File: config.mk
export PLATFORM = ihp-sg13g2
export DESIGN_NAME = gf16_mul_issue_ctrl
export DESIGN_NICKNAME = d
export VERILOG_FILES = /design/src/rtl/gf16_mul_issue_ctrl.sv
export SDC_FILE = /design/constraint.sdc
export NUM_CORES = 1
export LEC_CHECK = 0
export BUFFER_PORTS_ARGS = -buffer_cell sg13g2_buf_2
export CAP_MARGIN = 20
export CORE_MARGIN = 22
export CORE_UTILIZATION = 62
export CTS_CLUSTER_SIZE = 7
export DETAILED_ROUTE_END_ITERATION = 16
export GPL_TIMING_DRIVEN = 0
export PLACE_DENSITY = 0.95
export SLEW_MARGIN = 5
export SYNTH_ARGS = -nofsm -noshare
export SYNTH_HDL_FRONTEND = slang
export SYNTH_SLANG_ARGS = --single-unit
File: constraint.sdc
create_clock -name clk -period 4 [get_ports clk]
set_clock_uncertainty 0.05 [all_clocks]
set_input_delay 0.2 -clock clk [delete_from_list [all_inputs] [get_ports clk]]
set_output_delay 0.2 -clock clk [all_outputs]
set_load 0.02 [all_outputs]
File: src/rtl/gf16_mul_issue_ctrl.sv
// rtl/gf16_mul_issue_ctrl.sv - issue/collect wrapper for the GF(2^16) systolic multiplier array
module gf16_mul_issue_ctrl #(
  parameter int LATENCY    = 12,
  parameter int FIFO_DEPTH = 16,
  parameter int TAG_W      = 4,
  parameter int ISSUE_GAP  = 1
) (
  input  logic             clk,
  input  logic             rst,
  input  logic             in_valid,
  output logic             in_ready,
  input  logic [15:0]      in_a,
  input  logic [15:0]      in_b,
  input  logic [15:0]      in_g,
  input  logic [TAG_W-1:0] in_tag,
  output logic             ctr,
  output logic [16:1]      ai,
  output logic [16:1]      bi,
  output logic [16:1]      gi,
  input  logic [1:16]      po,
  output logic             out_valid,
  input  logic             out_ready,
  output logic [15:0]      out_p,
  output logic [TAG_W-1:0] out_tag
);

  localparam int PTR_W = (FIFO_DEPTH > 1) ? $clog2(FIFO_DEPTH) : 1;
  localparam int CNT_W = $clog2(FIFO_DEPTH + 1);
  localparam int OCC_W = $clog2(LATENCY + FIFO_DEPTH + 1);
  localparam int GAP_W = (ISSUE_GAP > 1) ? $clog2(ISSUE_GAP) : 1;
  localparam logic [PTR_W-1:0] PTR_LAST = PTR_W'(FIFO_DEPTH - 1);
  localparam logic [CNT_W-1:0] CNT_FULL = CNT_W'(FIFO_DEPTH);
  localparam logic [GAP_W-1:0] GAP_LOAD = GAP_W'(ISSUE_GAP - 1);

  logic             hold_full_q;
  logic [15:0]      hold_a_q, hold_b_q, hold_g_q;
  logic [TAG_W-1:0] hold_tag_q;
  logic [GAP_W-1:0] gap_q, gap_d;
  logic [LATENCY-1:0] vld_q;
  logic [TAG_W-1:0] tag_pipe_q [LATENCY];
  logic [15:0]      mem_p_q   [FIFO_DEPTH];
  logic [TAG_W-1:0] mem_tag_q [FIFO_DEPTH];
  logic [PTR_W-1:0] wr_ptr_q, wr_ptr_d, rd_ptr_q, rd_ptr_d;
  logic [CNT_W-1:0] cnt_q, cnt_d;
  logic [OCC_W-1:0] occ;
  logic             credits_ok, issue_now, fifo_push, fifo_pop;

  // Credits cover every product that still needs a FIFO slot: in the pipe or already stored.
  always_comb begin
    occ = OCC_W'(cnt_q);
    for (int i = 0; i < LATENCY; i++) begin
      occ = occ + OCC_W'(vld_q[i]);
    end
    credits_ok = occ < OCC_W'(FIFO_DEPTH);
  end

  assign issue_now = !rst && hold_full_q && credits_ok && (gap_q == '0);
  assign in_ready  = !rst && (!hold_full_q || issue_now);
  assign ctr       = issue_now;
  // Operand bit i of the 16-bit inputs lands on array lane i+1.
  assign ai        = issue_now ? hold_a_q : '0;
  assign bi        = issue_now ? hold_b_q : '0;
  assign gi        = issue_now ? hold_g_q : '0;

  assign fifo_push = vld_q[LATENCY-1];
  assign out_valid = (cnt_q != '0);
  assign fifo_pop  = out_valid && out_ready;
  assign out_p     = out_valid ? mem_p_q[rd_ptr_q] : '0;
  assign out_tag   = out_valid ? mem_tag_q[rd_ptr_q] : '0;

  // Next-state for gap counter, FIFO pointers and occupancy.
  always_comb begin
    gap_d = gap_q;
    if (issue_now) begin
      gap_d = GAP_LOAD;
    end else if (gap_q != '0) begin
      gap_d = gap_q - GAP_W'(1);
    end
    wr_ptr_d = wr_ptr_q;
    if (fifo_push) begin
      wr_ptr_d = (wr_ptr_q == PTR_LAST) ? '0 : wr_ptr_q + PTR_W'(1);
    end
    rd_ptr_d = rd_ptr_q;
    if (fifo_pop) begin
      rd_ptr_d = (rd_ptr_q == PTR_LAST) ? '0 : rd_ptr_q + PTR_W'(1);
    end
    cnt_d = cnt_q;
    if (fifo_push && !fifo_pop) begin
      cnt_d = cnt_q + CNT_W'(1);
    end else if (!fifo_push && fifo_pop) begin
      cnt_d = cnt_q - CNT_W'(1);
    end
  end

  // One-entry holding register: refills in the same cycle it issues.
  always_ff @(posedge clk) begin
    if (rst) begin
      hold_full_q <= 1'b0;
    end else if (in_valid && in_ready) begin
      hold_full_q <= 1'b1;
      hold_a_q    <= in_a;
      hold_b_q    <= in_b;
      hold_g_q    <= in_g;
      hold_tag_q  <= in_tag;
    end else if (issue_now) begin
      hold_full_q <= 1'b0;
    end
  end

  // Issue spacing counter.
  always_ff @(posedge clk) begin
    if (rst) begin
      gap_q <= '0;
    end else begin
      gap_q <= gap_d;
    end
  end

  // Valid/tag pipe mirroring the array latency; clearing it drops in-flight products.
  always_ff @(posedge clk) begin
    if (rst) begin
      vld_q <= '0;
    end else begin
      vld_q[0] <= issue_now;
      for (int i = 1; i < LATENCY; i++) begin
        vld_q[i] <= vld_q[i-1];
      end
    end
    tag_pipe_q[0] <= hold_tag_q;
    for (int i = 1; i < LATENCY; i++) begin
      tag_pipe_q[i] <= tag_pipe_q[i-1];
    end
  end

  // Result FIFO pointers and count; credits keep a push from ever meeting a full FIFO.
  always_ff @(posedge clk) begin
    if (rst) begin
      wr_ptr_q <= '0;
      rd_ptr_q <= '0;
      cnt_q    <= '0;
    end else begin
      assert (!(fifo_push && cnt_q == CNT_FULL));
      wr_ptr_q <= wr_ptr_d;
      rd_ptr_q <= rd_ptr_d;
      cnt_q    <= cnt_d;
    end
  end

  // Result storage; po[1] (x^15) becomes bit 15 of the stored product.
  always_ff @(posedge clk) begin
    if (!rst && fifo_push) begin
      mem_p_q[wr_ptr_q]   <= po;
      mem_tag_q[wr_ptr_q] <= tag_pipe_q[LATENCY-1];
    end
  end

endmodule
## Yosys cells after proc, flatten, opt, wreduce, memory -nomap -nowiden

Memory sizes are Yosys's and may differ from the RTL's. A register that Yosys moved wholly into a read port is not among the register bits.
Cells that the tools add are included.

- Bits in writable memories: 368
- ROM bits: 0
- Bits in latches: 0
- Output and inout bits: 71
- Register bits after elaboration: 79
- Memories kept: 3
- Logic and storage cells: 71

Memories:

| memory | depth | bits a word | rd ports | clocked after Yosys merged registers in | write ports | RTL line | source |
|---|---|---|---|---|---|---|---|
| mem_p_q | 16 | 16 | 1 | 1 | 1 | 41 | `logic [15:0] mem_p_q [FIFO_DEPTH];` |
| mem_tag_q | 16 | 4 | 1 | 1 | 1 | 42 | `logic [TAG_W-1:0] mem_tag_q [FIFO_DEPTH];` |
| tag_pipe_q | 12 | 4 | 12 | 0 | 12 | 40 | `logic [TAG_W-1:0] tag_pipe_q [LATENCY];` |

- Reductions and logical operators: 19
- Magnitude comparators: 1
- Div/mod/pow operators: 0
- Shifts and indexed selects: 0
- Equality and inequality tests: 2
- Bitwise gates (word level): 2
- Add/subtract/negate cells: 17
- Multiply operators: 0
- Muxes and demuxes: 17

Operators by type and width:

| operator | number |
|---|---|
| 2-to-1 mux 16 bit | 4 |
| adder 5 x 1 -> 5 bit | 12 |
| 2-to-1 mux 4 bit | 7 |
| 2-to-1 mux 5 bit | 2 |
| logical AND 1 bit | 9 |
| adder 4 x 1 -> 4 bit, second input constant | 2 |
| equality test 4 bit, second input constant | 2 |
| adder 5 x 1 -> 5 bit, second input constant | 1 |
| < comparator 5 bit, second input constant | 1 |
| nonzero test 5 bit | 1 |
| subtractor 5 x 1 -> 5 bit, second input constant | 1 |
| logical NOT 1 bit | 4 |
| 2-to-1 mux 1 bit | 4 |
| nonzero test 2 bit | 2 |
| OR reduction 3 bit | 1 |
| NOT 1 bit | 2 |
| AND reduction 2 bit | 1 |
| logical OR 1 bit | 1 |
| subtractor 1 bit, second input constant | 1 |

## Logic depth before layout (Yosys ltp)

Gate-level depths: netlist of run 1.

- Depth after elaboration: 19
- Mapped depth: 18

## Worst setup path before layout of run 1

OpenSTA, ideal clock, no wires.

- Path type: register to output
- Start point: register vld_q[1]
- End point: output port bi[12] (netlist bit)
- Path buffers: 7
- Arrival time: 2.120 ns
- Slack: 1.630 ns
- Data required time: 3.750 ns
- Cell stages (with the launch flop): 19
- Path through: dfrbpq_1 -> buf_8 -> xnor2_1 -> buf_8 -> mux2_1 -> a22oi_1 -> and4_1 -> buf_1 -> a21o_1 -> and2_1 -> buf_1 -> a221oi_1 -> and4_1 -> nor4_2 -> nor2_1 -> buf_2 -> buf_4 -> buf_8 -> and2_1

- Word-level cells in the longest chain between the ends: 15

RTL lines:

| what | RTL line | source |
|---|---|---|
| from (decl) | 39 | `logic [LATENCY-1:0] vld_q;` |
| from (signal, indexed assignment) | 126 | `vld_q[i] <= vld_q[i-1];` |
| adder 5 x 1 -> 5 bit (11 in series) | 52 | `occ = occ + OCC_W'(vld_q[i]);` |
| < comparator 5 bit | 54 | `credits_ok = occ < OCC_W'(FIFO_DEPTH);` |
| logical AND 1 bit (2 in series) | 57 | `assign issue_now = !rst && hold_full_q && credits_ok && (gap_q == '0);` |
| 2-to-1 mux 16 bit | 62 | `assign bi = issue_now ? hold_b_q : '0;` |
| to (decl) | 18 | `output logic [16:1] bi,` |

No other way between the ends.

## Worst setup path after layout of run 1

- Start point: register vld_q[0]
- End point: output port bi[14] (netlist bit)

- Word-level cells in the longest chain between the ends: 16

RTL lines:

| what | RTL line | source |
|---|---|---|
| from (signal assigned) | 124 | `vld_q[0] <= issue_now;` |
| from (signal, indexed assignment) | 126 |  |
| adder 5 x 1 -> 5 bit (12 in series) | 52 |  |
| < comparator 5 bit | 54 |  |
| logical AND 1 bit (2 in series) | 57 |  |
| 2-to-1 mux 16 bit | 62 |  |

No other way between the ends.

==> results.py, run 1 <==
metrics = {
    "status": {
        "status": "complete, but fails checks",
        "violations": "fanout limit",
    },
    "timing": {
        "fin_tns_setup_ps": 0,
        "finalHoldViolCount": 0,
        "slew_headroom_pct": 75.8,
        "finalCritPeriodShare_pct": 94.2,
        "maxSlewViolCount": 0,
        "fin_crit_ps": 3770,
        "fmax_mhz": 265,
        "drv_fanout": 1,
        "tightest_slew_ps": 608,
        "setup_viol": 0,
        "fin_ws_ps": 230,
    },
    "die": {
        "die_x_um": 288,
        "floorplan.initialDensity_pct": 62.7,
        "core-area_um2": 59000,
        "num_rows": 64,
        "tap_cells": 0,
        "die_height_um": 288,
        "dieArea_um2": 83000,
        "ios": 143,
    },
    "route": {
        "vias": 14700,
        "drc": 0,
        "firstDrtPassIters": 4,
        "finalWirelength_um": 92200,
        "ant_nets": 0,
        "route.metal3.wl_um": 36500,
        "drt-metal2-wl_um": 46400,
        "wl_metal4_um": 8770,
        "first_iter_violations": 1021,
        "vias_per_cell": 6.60,
        "route.detailed.wl_per_inst_um": 41.3,
    },
    "critical_path": {
        "start_kind": "flop",
        "cp.required_ps": 3750,
        "r2r_cells": 19,
        "worstSetupPathType": "reg -> out",
        "crit_arrival_ps": 3520,
        "crit_path_max_fanout": 8,
        "endpoint_kind": "primary output",
    },
    "placed_design": {
        "portBuffers": 125,
        "place_ws_ps": 677,
        "place.gp.congestion": 0.592,
        "post-dp-hpwl_um": 57700,
    },
    "final_layout": {
        "antenna_cells": 0,
        "nets": 2290,
        "fillers": 1705,
        "layout_common_cells": "dfrbpq_1 (451), tiehi (451), mux2_1 (385)",
        "drive_gt1_share_pct": 11.1,
        "final_core_util_pct": 80.4,
        "area_delta_synth_final_pct": 28.3,
    },
    "clock_network": {
        "h-tree-depth": 4,
        "clock_sinks": 451,
        "clk_pin_slew_ps": 20,
        "cts_resized": 0,
        "cts_buffer_depth": 3,
        "cts_tree": "done",
        "cts-root-buf": "buf_8",
        "clkLatencyLatePin_ps": 410,
        "cts_buffers": 82,
    },
    "synth": {
        "synth_top_area_share_pct": 59.8,
        "syn_inst": 1401,
        "synth.distinct_cells": 33,
        "synth_area_leaders": "dfrbpq_1 (60%), mux2_1 (19%), mux4_1 (9.6%), buf_1 (2.7%), and2_1 (1.3%)",
        "ys_warn_count": 1,
        "synth_largest_area_cell": "dfrbpq_1",
        "seq_area_frac_synth_pct": 59.8,
        "syn_area_um2": 37000,
        "synth_seq_cells": 451,
        "avgSynthCellArea_um2": 26.4,
        "ys.flop_type": "dfrbpq_1",
    },
    "run": {
        "cap_viol_max_count": 0,
    },
    "pwr": {
        "p_comb_share_pct": 10.4,
        "power_frac_seq_pct": 50.5,
        "power_leakage_uw": 1.18,
        "p_total_uw": 12900,
        "swShare_pct": 18.5,
        "p_switching_uw": 2400,
        "power_density_nw_per_um2": 273,
        "p_clk_share_pct": 39.2,
        "internal_power_uw": 10500,
        "vdd_drop_max_v": 0.00350,
    },
    "global_routing": {
        "grt_pass1_wl_um": 132000,
        "first_global_vias": 15000,
        "grt_max_degree": 17,
        "track_usage_pct": 14.3,
        "antenna_found_initial": 0,
        "grt.overflow.total": 0,
    },
    "worst_hold_path": {
        "whs_path_depth": 2,
        "min_path_type": "in -> reg",
    },
}
cell usage after synthesis (6+ instances only):
cell and count:
a21oi_1 24, dfrbpq_1 451, mux4_1 93, nor2b_1 24, a22oi_1 6, o21ai_1 11
and2_1 53, nor2_1 54, a221oi_1 7, nand2_1 21, buf_1 136, xor2_1 10
nor3_1 11, nor4_1 11, inv_1 9, nand3_1 9, xnor2_1 17, mux2_1 385
buf_8 9, buf_2 10, and4_1 6, nand2b_1 15
cell families (layout without fill, tap and decap cells):
kind of cell / Yosys count / in the layout / synth area share (%)
muxes: 478 / 478 / 28.5
buffers and inverters: 166 / 547 / 3.70
other: 2 / 452 / 0.0393
xor gates and xnor gates: 27 / 27 / 1.06
and+or+nand+nor: 223 / 223 / 5.41
AOI/OAI and AO/OA: 54 / 54 / 1.52
DFF: 451 / 451 / 59.8
metal layers:
metal / track usage (%) / vias to the layer above / part of all wire (%)
Metal1: - / 6659 / -
Metal3: 20.1 / 869 / 40
Metal4: 2.64 / 38 / 9.5
Metal2: 36.2 / 7156 / 50
Metal5: 0.156 / - / 0.52
stage by stage:
| step | hold slack, ps | area, um^2 | instances |
|---|---|---|---|
| 2_1_floorplan | 134 | 40200 | 1851 |
| 3_3_place_gp | 134 | 41400 | 1976 |
| 3_5_place_dp | 134 | 42100 | 2072 |
| 4_1_cts | 3.43 | 47400 | 2229 |
| 5_1_grt | 4.22 | 47400 | 2232 |
| 6_report | 39.2 | 47400 | 2232 |
critical path, stage by stage, from the launching register on:
cell and delay (ps):
dfrbpq_1 170, buf_2 80, buf_2 90, buf_1 160, xnor2_1 200, xnor2_1 140, buf_4 130, xnor2_1 90
o21ai_1 180, a221oi_1 110, buf_2 110, buf_1 70, and4_1 90, mux2_1 130, nor4_2 350, nor2_1 100
buf_2 120, buf_4 90, buf_1 160, buf_8 120, buf_1 160, and2_1 140, buf_2 110
path summary, 6_finish.rpt:
kind / slack, ps / end / from
worst min-delay path: 40 / mem_p_q[15][5]$_DFFE_PP_ / po[11]
worst max-delay path: 230 / bi[14] / vld_q[0]$_SDFF_PP0_
worst min register to register: 130 / tag_pipe_q[2][9]$_DFF_P_ / tag_pipe_q[2][5]$_DFF_P_
worst max register to register: 950 / hold_b_q[6]$_DFFE_PP_ / vld_q[0]$_SDFF_PP0_
registers in the layout, summed over array words and instances, names as in the netlist, 4 cells and up, named ones only:
name / flops
wr_ptr_q: 4
rd_ptr_q: 4
hold_g_q: 16
hold_a_q: 16
hold_b_q: 16
tag_pipe_q: 48
mem_tag_q: 64
mem_p_q: 256
cnt_q: 5
hold_tag_q: 4
vld_q: 12
final cells by class:
| class | count | area, um^2 | area share, % |
|---|---|---|---|
| tie | 452 | 3280 | 6.92 |
| buffer | 157 | 1320 | 2.78 |
| multi-input combinational | 782 | 13500 | 28.4 |
| timing repair buffer | 283 | 2820 | 5.94 |
| inverter | 9 | 49.0 | 0.103 |
| clock buffer | 97 | 4380 | 9.23 |
| sequential | 451 | 22100 | 46.6 |
| clock inverter | 1 | 10.9 | 0.0230 |
power groups by stage:
stage | sequential (uW) | combinational (uW) | clock, uW
2_1_floorplan | 6520 | 848 | 0
3_3_place_gp | 6550 | 1130 | 0
3_5_place_dp | 6560 | 1230 | 0
4_1_cts | 6520 | 1300 | 5030
5_1_grt | 6540 | 1430 | 5210
6_report | 6530 | 1340 | 5070
timing repair:
item,CTS,global route
endpoints found under the hold margin,84,0
hold buffers,59,0
setup buffers,0,2
endpoints found under the setup margin,0,8
No activity file was read; power rests on OpenSTA's default activity.
==> run 2, diff against run 1 <==
RECOVER_POWER = 50   (was default)
SETUP_SLACK_MARGIN = 0.4   (was default)
==> run 2 against run 1 <==
Count of clock-buffer cells in the layout unchanged. The run still ends with fanout limit unresolved. Setup slack improved by 320 ps. Largest cell class unchanged. Die area unchanged. Critical path type unchanged. Non-clock buffer count increased by 4. Largest power group unchanged. Cell area about the same. Critical path depth unchanged.
==> results.py, run 2 (same netlist as run 1, synthesis figures left out) <==
metrics = {
    "route": {
        "finalWirelength_um": 92500,
        "vias": 14800,
        "route.detailed.wl_per_inst_um": 41.4,
        "vias_per_cell": 6.63,
        "firstDrtPassIters": 4,
        "first_iter_violations": 1024,
        "drc": 0,
        "ant_nets": 0,
    },
    "critical_path": {
        "endpoint_kind": "primary output",
        "cp.required_ps": 3750,
        "crit_path_max_fanout": 8,
        "r2r_start": "cnt_q[0]$_SDFFE_PP0P_",
        "r2r_cells": 20,
        "worstSetupPathType": "reg -> out",
        "rrSetupSlack_ps": 1000,
        "start_kind": "flop",
        "crit_arrival_ps": 3200,
        "cp-startpoint": "cnt_q[0]$_SDFFE_PP0P_",
        "reg2reg_to": "hold_a_q[10]$_DFFE_PP_",
    },
    "die": {
        "die_height_um": 288,
        "die_x_um": 288,
        "core-area_um2": 59000,
        "tap_cells": 0,
        "dieArea_um2": 83000,
        "ios": 143,
        "num_rows": 64,
        "floorplan.initialDensity_pct": 62.7,
    },
    "global_routing": {
        "first_global_vias": 15100,
        "antenna_found_initial": 0,
        "grt_max_degree": 17,
        "grtUsagemetal4_pct": 2.61,
        "use_metal2_pct": 36.4,
        "metal3_usage_pct": 20.1,
        "grt_pass1_wl_um": 132000,
        "track_usage_pct": 14.3,
        "top_usage_layer": "Metal2",
        "grt.overflow.total": 0,
    },
    "timing": {
        "setup_viol": 0,
        "slew_headroom_pct": 75.2,
        "fin_tns_setup_ps": 0,
        "tightest_slew_ps": 621,
        "fmax_mhz": 290,
        "maxSlewViolCount": 0,
        "hold_ws_ps": 39.2,
        "finalHoldViolCount": 0,
        "finalCritPeriodShare_pct": 86.3,
        "fin_ws_ps": 549,
        "rsz0062_at_grt": "no",
        "drv_fanout": 1,
        "fin_crit_ps": 3450,
    },
    "final_layout": {
        "layout_common_cells": "dfrbpq_1 (451), tiehi (451), mux2_1 (385)",
        "antenna_cells": 0,
        "area_delta_synth_final_pct": 28.5,
        "largest_reg_flops": 256,
        "regMostFlops": "mem_p_q",
        "final_core_util_pct": 80.5,
        "drive_gt1_share_pct": 11.4,
        "fin_area_um2": 47500,
        "nets": 2294,
        "reg_top3": "mem_p_q (256), mem_tag_q (64), tag_pipe_q (48)",
    },
    "worst_hold_path": {
        "whs_path_depth": 2,
        "hold_start": "po[11]",
        "min_path_type": "in -> reg",
        "holdPathEnd": "mem_p_q[15][5]$_DFFE_PP_",
    },
    "clock_network": {
        "cts_tree": "done",
        "cts-root-buf": "buf_8",
        "cts_buffers": 82,
        "cts_buffer_depth": 3,
        "h-tree-depth": 4,
        "clock_sinks": 451,
        "clkLatencyLatePin_ps": 400,
        "clk_pin_slew_ps": 20,
    },
    "placed_design": {
        "post-dp-hpwl_um": 57700,
        "place.gp.congestion": 0.592,
        "portBuffers": 125,
        "place_ws_ps": 677,
        "place_area_um2": 42100,
    },
    "status": {
        "status": "complete, but fails checks",
        "violations": "fanout limit",
    },
    "pwr": {
        "power_leakage_uw": 1.18,
        "power_density_nw_per_um2": 273,
        "vdd_drop_max_v": 0.00380,
    },
    "run": {
        "cap_viol_max_count": 0,
    },
}
[run 2: cell types whose count changed in the layout (fill, tap and decap cells not counted), sizes merged]
cell  delta
buf      +4
[run 2: area by class of cell]
class / count / area, um^2
plain buffers: 157 / 1320
clock buffers: 97 / 4380
clock inverters: 1 / 10.9
fillers: 1695 / 11500
inverters: 9 / 49.0
multi-input cells: 782 / 13500
flip-flops and latches: 451 / 22100
tie cells: 452 / 3280
repair buffers: 287 / 2860
[run 2: routing by layer]
metal | share of wire, % | wire length (um)
Metal2 | 51 | 46700
Metal3 | 40 | 36800
Metal4 | 9.2 | 8550
Metal5 | 0.41 | 381
[run 2: how the worst max path moves through the flow]
stage	endpoint	slack, ps	cells past startpoint
floorplan	bi[12]	1630	18
global placement	bi[12]	1310	18
detailed placement	bi[12]	680	20
CTS	bi[14]	450	22
global route	bi[14]	300	22
finish	bi[14]	550	22
[run 2: report_power, final]
group	internal (uW)	total, uW	switching [uW]
clock	3500	5070	1570
combinational	607	1360	752
sequential	6440	6530	92.6
total	10500	13000	2410
[run 2: worst max-delay path, cell delays in order (launching register included)]
cell and delay (ps):
dfrbpq_1 170, buf_1 140, buf_1 150, buf_1 200, nor4_1 100, o21ai_1 110
and4_1 170, buf_2 120, a21oi_1 100, a221oi_1 120, buf_2 130, buf_1 80
and4_1 170, mux2_1 110, nor4_2 60, nor2_1 70, buf_2 110, buf_4 110
buf_4 120, buf_8 80, buf_2 130, and2_1 130, buf_2 120
[run 2: metrics by stage]
| step | instances | power (uW) |
|---|---|---|
| 4_1_cts | 2232 | 12800 |
| 3_3_place_gp | 1976 | 7680 |
| 5_1_grt | 2236 | 13200 |
| 2_1_floorplan | 1851 | 7370 |
| 3_5_place_dp | 2072 | 7790 |
| 6_report | 2236 | 13000 |
[run 2: what timing repair did]
action	in CTS	in global routing
setup endpoints to repair	8	10
setup buffers	3	3
pin swaps	2	4
resized for setup	1	9
hold buffers	59	0
hold endpoints to repair	84	0
==> run 3, diff against run 2 <==
ABC_AREA = 1   (was default)
==> run 3 against run 2 <==
Synthesized cell count increased by 65%. Hold slack improved by 5.4 ps. First-iteration DRC count increased to 3.3 times the previous value. Clock power about the same. Global-route usage increased by 4.3 points. Critical path depth decreased by 11. Setup slack improved by 86 ps. Largest power group unchanged. Count of clock-buffer cells in the layout unchanged. Routed wire length increased by 35%. Critical endpoint is now out_p[11]. The flow still finishes with violations (fanout limit). Non-clock buffer count increased by 141. Total power increased by 4.2%. Cell area increased by 3.2%.
==> results.py, run 3 <==
metrics = {
    "route": {
        "finalWirelength_um": 125000,
        "drc": 0,
        "first_iter_violations": 3379,
        "route.metal3.wl_um": 44200,
        "wl_metal4_um": 28300,
        "route.detailed.wl_per_inst_um": 38.7,
        "vias": 23100,
        "vias_per_cell": 7.14,
        "ant_nets": 0,
        "firstDrtPassIters": 9,
        "drt-metal2-wl_um": 49400,
    },
    "final_layout": {
        "final_common_cell": "o21ai_1",
        "regMostFlops": "mem_p_q",
        "final_cells": 3232,
        "area_delta_synth_final_pct": 29.2,
        "nets": 3290,
        "largest_reg_flops": 256,
        "reg_top3": "mem_p_q (256), mem_tag_q (64), tag_pipe_q (48)",
        "layout_common_cells": "o21ai_1 (489), dfrbpq_1 (451), tiehi (451)",
        "drive_gt1_share_pct": 10.2,
        "antenna_cells": 0,
        "fin_area_um2": 49000,
    },
    "pwr": {
        "power_leakage_uw": 1.19,
        "power_density_nw_per_um2": 275,
        "vdd_drop_max_v": 0.0105,
    },
    "synth": {
        "seq_area_frac_synth_pct": 58.3,
        "synth_area_leaders": "dfrbpq_1 (58%), o21ai_1 (12%), nand2_1 (7.7%), a21oi_1 (4.4%), buf_1 (3.8%)",
        "yosysMostFrequentCell": "o21ai_1",
        "avgSynthCellArea_um2": 16.4,
        "ys.flop_type": "dfrbpq_1",
        "syn_area_um2": 37900,
        "synth.distinct_cells": 30,
        "ys_warn_count": 1,
        "synth_largest_area_cell": "dfrbpq_1",
        "syn_inst": 2310,
        "ys_top_cells_by_count": "o21ai_1 (489), dfrbpq_1 (451), nand2_1 (405)",
        "synth_seq_cells": 451,
        "synth_top_area_share_pct": 58.3,
    },
    "critical_path": {
        "crit_buf_inv": 8,
        "crit_slowest_cell": "buf_1",
        "endpoint_kind": "primary output",
        "r2r_cells": 24,
        "crit_path_max_fanout": 8,
        "crit_arrival_ps": 3120,
        "max_stage_delay_ps": 390,
        "worstSetupPathType": "reg -> out",
        "start_kind": "flop",
        "cp_common_cell": "buf_1",
        "cp.depth": 11,
        "crit_chain": "buf_1, buf_1, buf_1, buf_1, buf_1, buf_1, buf_1, nand3_1, and2_1, a221oi_1, buf_2",
        "crit_family": "buffers and inverters",
        "cp.required_ps": 3750,
    },
    "die": {
        "die_height_um": 291,
        "dieArea_um2": 84900,
        "ios": 143,
        "num_rows": 65,
        "tap_cells": 0,
        "die_x_um": 291,
        "floorplan.initialDensity_pct": 62.4,
        "core-area_um2": 60700,
    },
    "clock_network": {
        "clkLatencyLatePin_ps": 410,
        "h-tree-depth": 4,
        "cts-root-buf": "buf_8",
        "clk_pin_slew_ps": 20,
        "cts_tree": "done",
        "cts_buffers": 82,
        "cts_buffer_depth": 3,
        "clock_sinks": 451,
    },
    "placed_design": {
        "placed_cells": 3077,
        "portBuffers": 140,
        "place.gp.congestion": 0.597,
        "place_area_um2": 43700,
        "post-dp-hpwl_um": 77600,
    },
    "run": {
        "cap_viol_max_count": 0,
    },
    "timing": {
        "drv_fanout": 1,
        "fmax_mhz": 297,
        "finalHoldViolCount": 0,
        "fin_crit_ps": 3370,
        "setup_viol": 0,
        "fin_tns_setup_ps": 0,
        "hold_ws_ps": 44.6,
        "finalCritPeriodShare_pct": 84.1,
        "maxSlewViolCount": 0,
        "rsz0062_at_grt": "no",
        "slew_headroom_pct": 77.0,
        "tightest_slew_ps": 577,
    },
    "global_routing": {
        "grt_pass1_wl_um": 176000,
        "grt.overflow.total": 0,
        "grt_max_degree": 17,
        "track_usage_pct": 18.6,
        "antenna_found_initial": 0,
        "first_global_vias": 21200,
    },
    "worst_hold_path": {
        "min_path_type": "in -> reg",
        "whs_path_depth": 3,
    },
    "status": {
        "status": "complete, but fails checks",
        "violations": "fanout limit",
    },
}
==> run 3: cell count changes after synthesis, sizes merged, moves of 14 or more <==
cell / delta
nand3: +57
nor2b: +29
nor2: -23
inv: +173
buf: +54
nand4: +48
mux2: -385
mux4: -93
and2: -38
o21ai: +478
a21oi: +161
a21o: +47
nand2b: -14
nand2: +461
==> run 3: where the power goes <==
group	switching [uW]	internal, uW
logic	1340	579
registers	78.5	6390
clock network	1600	3500
==> run 3: tightest hold or removal path, stage by stage <==
cell and delay [ps]:
buf_2 60, inv_1 120, o21ai_1 90
==> run 3: layout make-up <==
class / count / area [um^2]
buffer: 211 / 1770
clock buffer: 97 / 4380
clock inverter: 1 / 10.9
fill: 1857 / 11700
inverter: 182 / 992
multi-input combinational: 1464 / 13000
sequential: 451 / 22100
tie: 452 / 3280
timing repair buffer: 374 / 3450
==> run 3: path summary, 6_finish.rpt <==
| check | endpoint | start | slack, ps |
|---|---|---|---|
| setup / recovery | out_p[11] | flop | 630 |
| hold / removal | mem_p_q[15][6]$_DFFE_PP_ | po[10] | 40 |
| setup reg to reg | hold_a_q[9]$_DFFE_PP_ | vld_q[1]$_SDFF_PP0_ | 1030 |
| hold reg to reg | tag_pipe_q[1][6]$_DFF_P_ | tag_pipe_q[1][2]$_DFF_P_ | 140 |
==> run 3: cell families (layout without fill, tap and decap cells) <==
kind of cell | Yosys count | count (layout) | share of synthesized area [%]
AOI/OAI and AO/OA | 735 | 735 | 18.2
xor gates and xnor gates | 14 | 14 | 0.536
buffers and inverters | 393 | 865 | 7.30
DFF | 451 | 451 | 58.3
other | 2 | 452 | 0.0383
and+or+nand+nor | 715 | 715 | 15.7
==> run 3: metal layers <==
metal   global-route usage [%]  share of wire [%]
Metal2                    43.7                 39
Metal3                    24.1                 35
Metal4                    9.61                 23
Metal5                   0.242                2.5
==> run 3: what timing repair did <==
item,4_1_cts,5_1_grt
endpoints found under the hold margin,52,0
setup buffers,0,0
hold buffers,53,0
gates resized for setup,0,0
==> run 3: stage by stage <==
step | worst slack, ps | util [%] | power (uW)
6_report | 635 | 80.7 | 13500
5_1_grt | 653 | 80.7 | 13700
4_1_cts | 807 | 80.7 | 13300
3_5_place_dp | 1260 | 72.0 | 8170
3_3_place_gp | 1720 | 69.9 | 7960
2_1_floorplan | 1970 | - | 7470
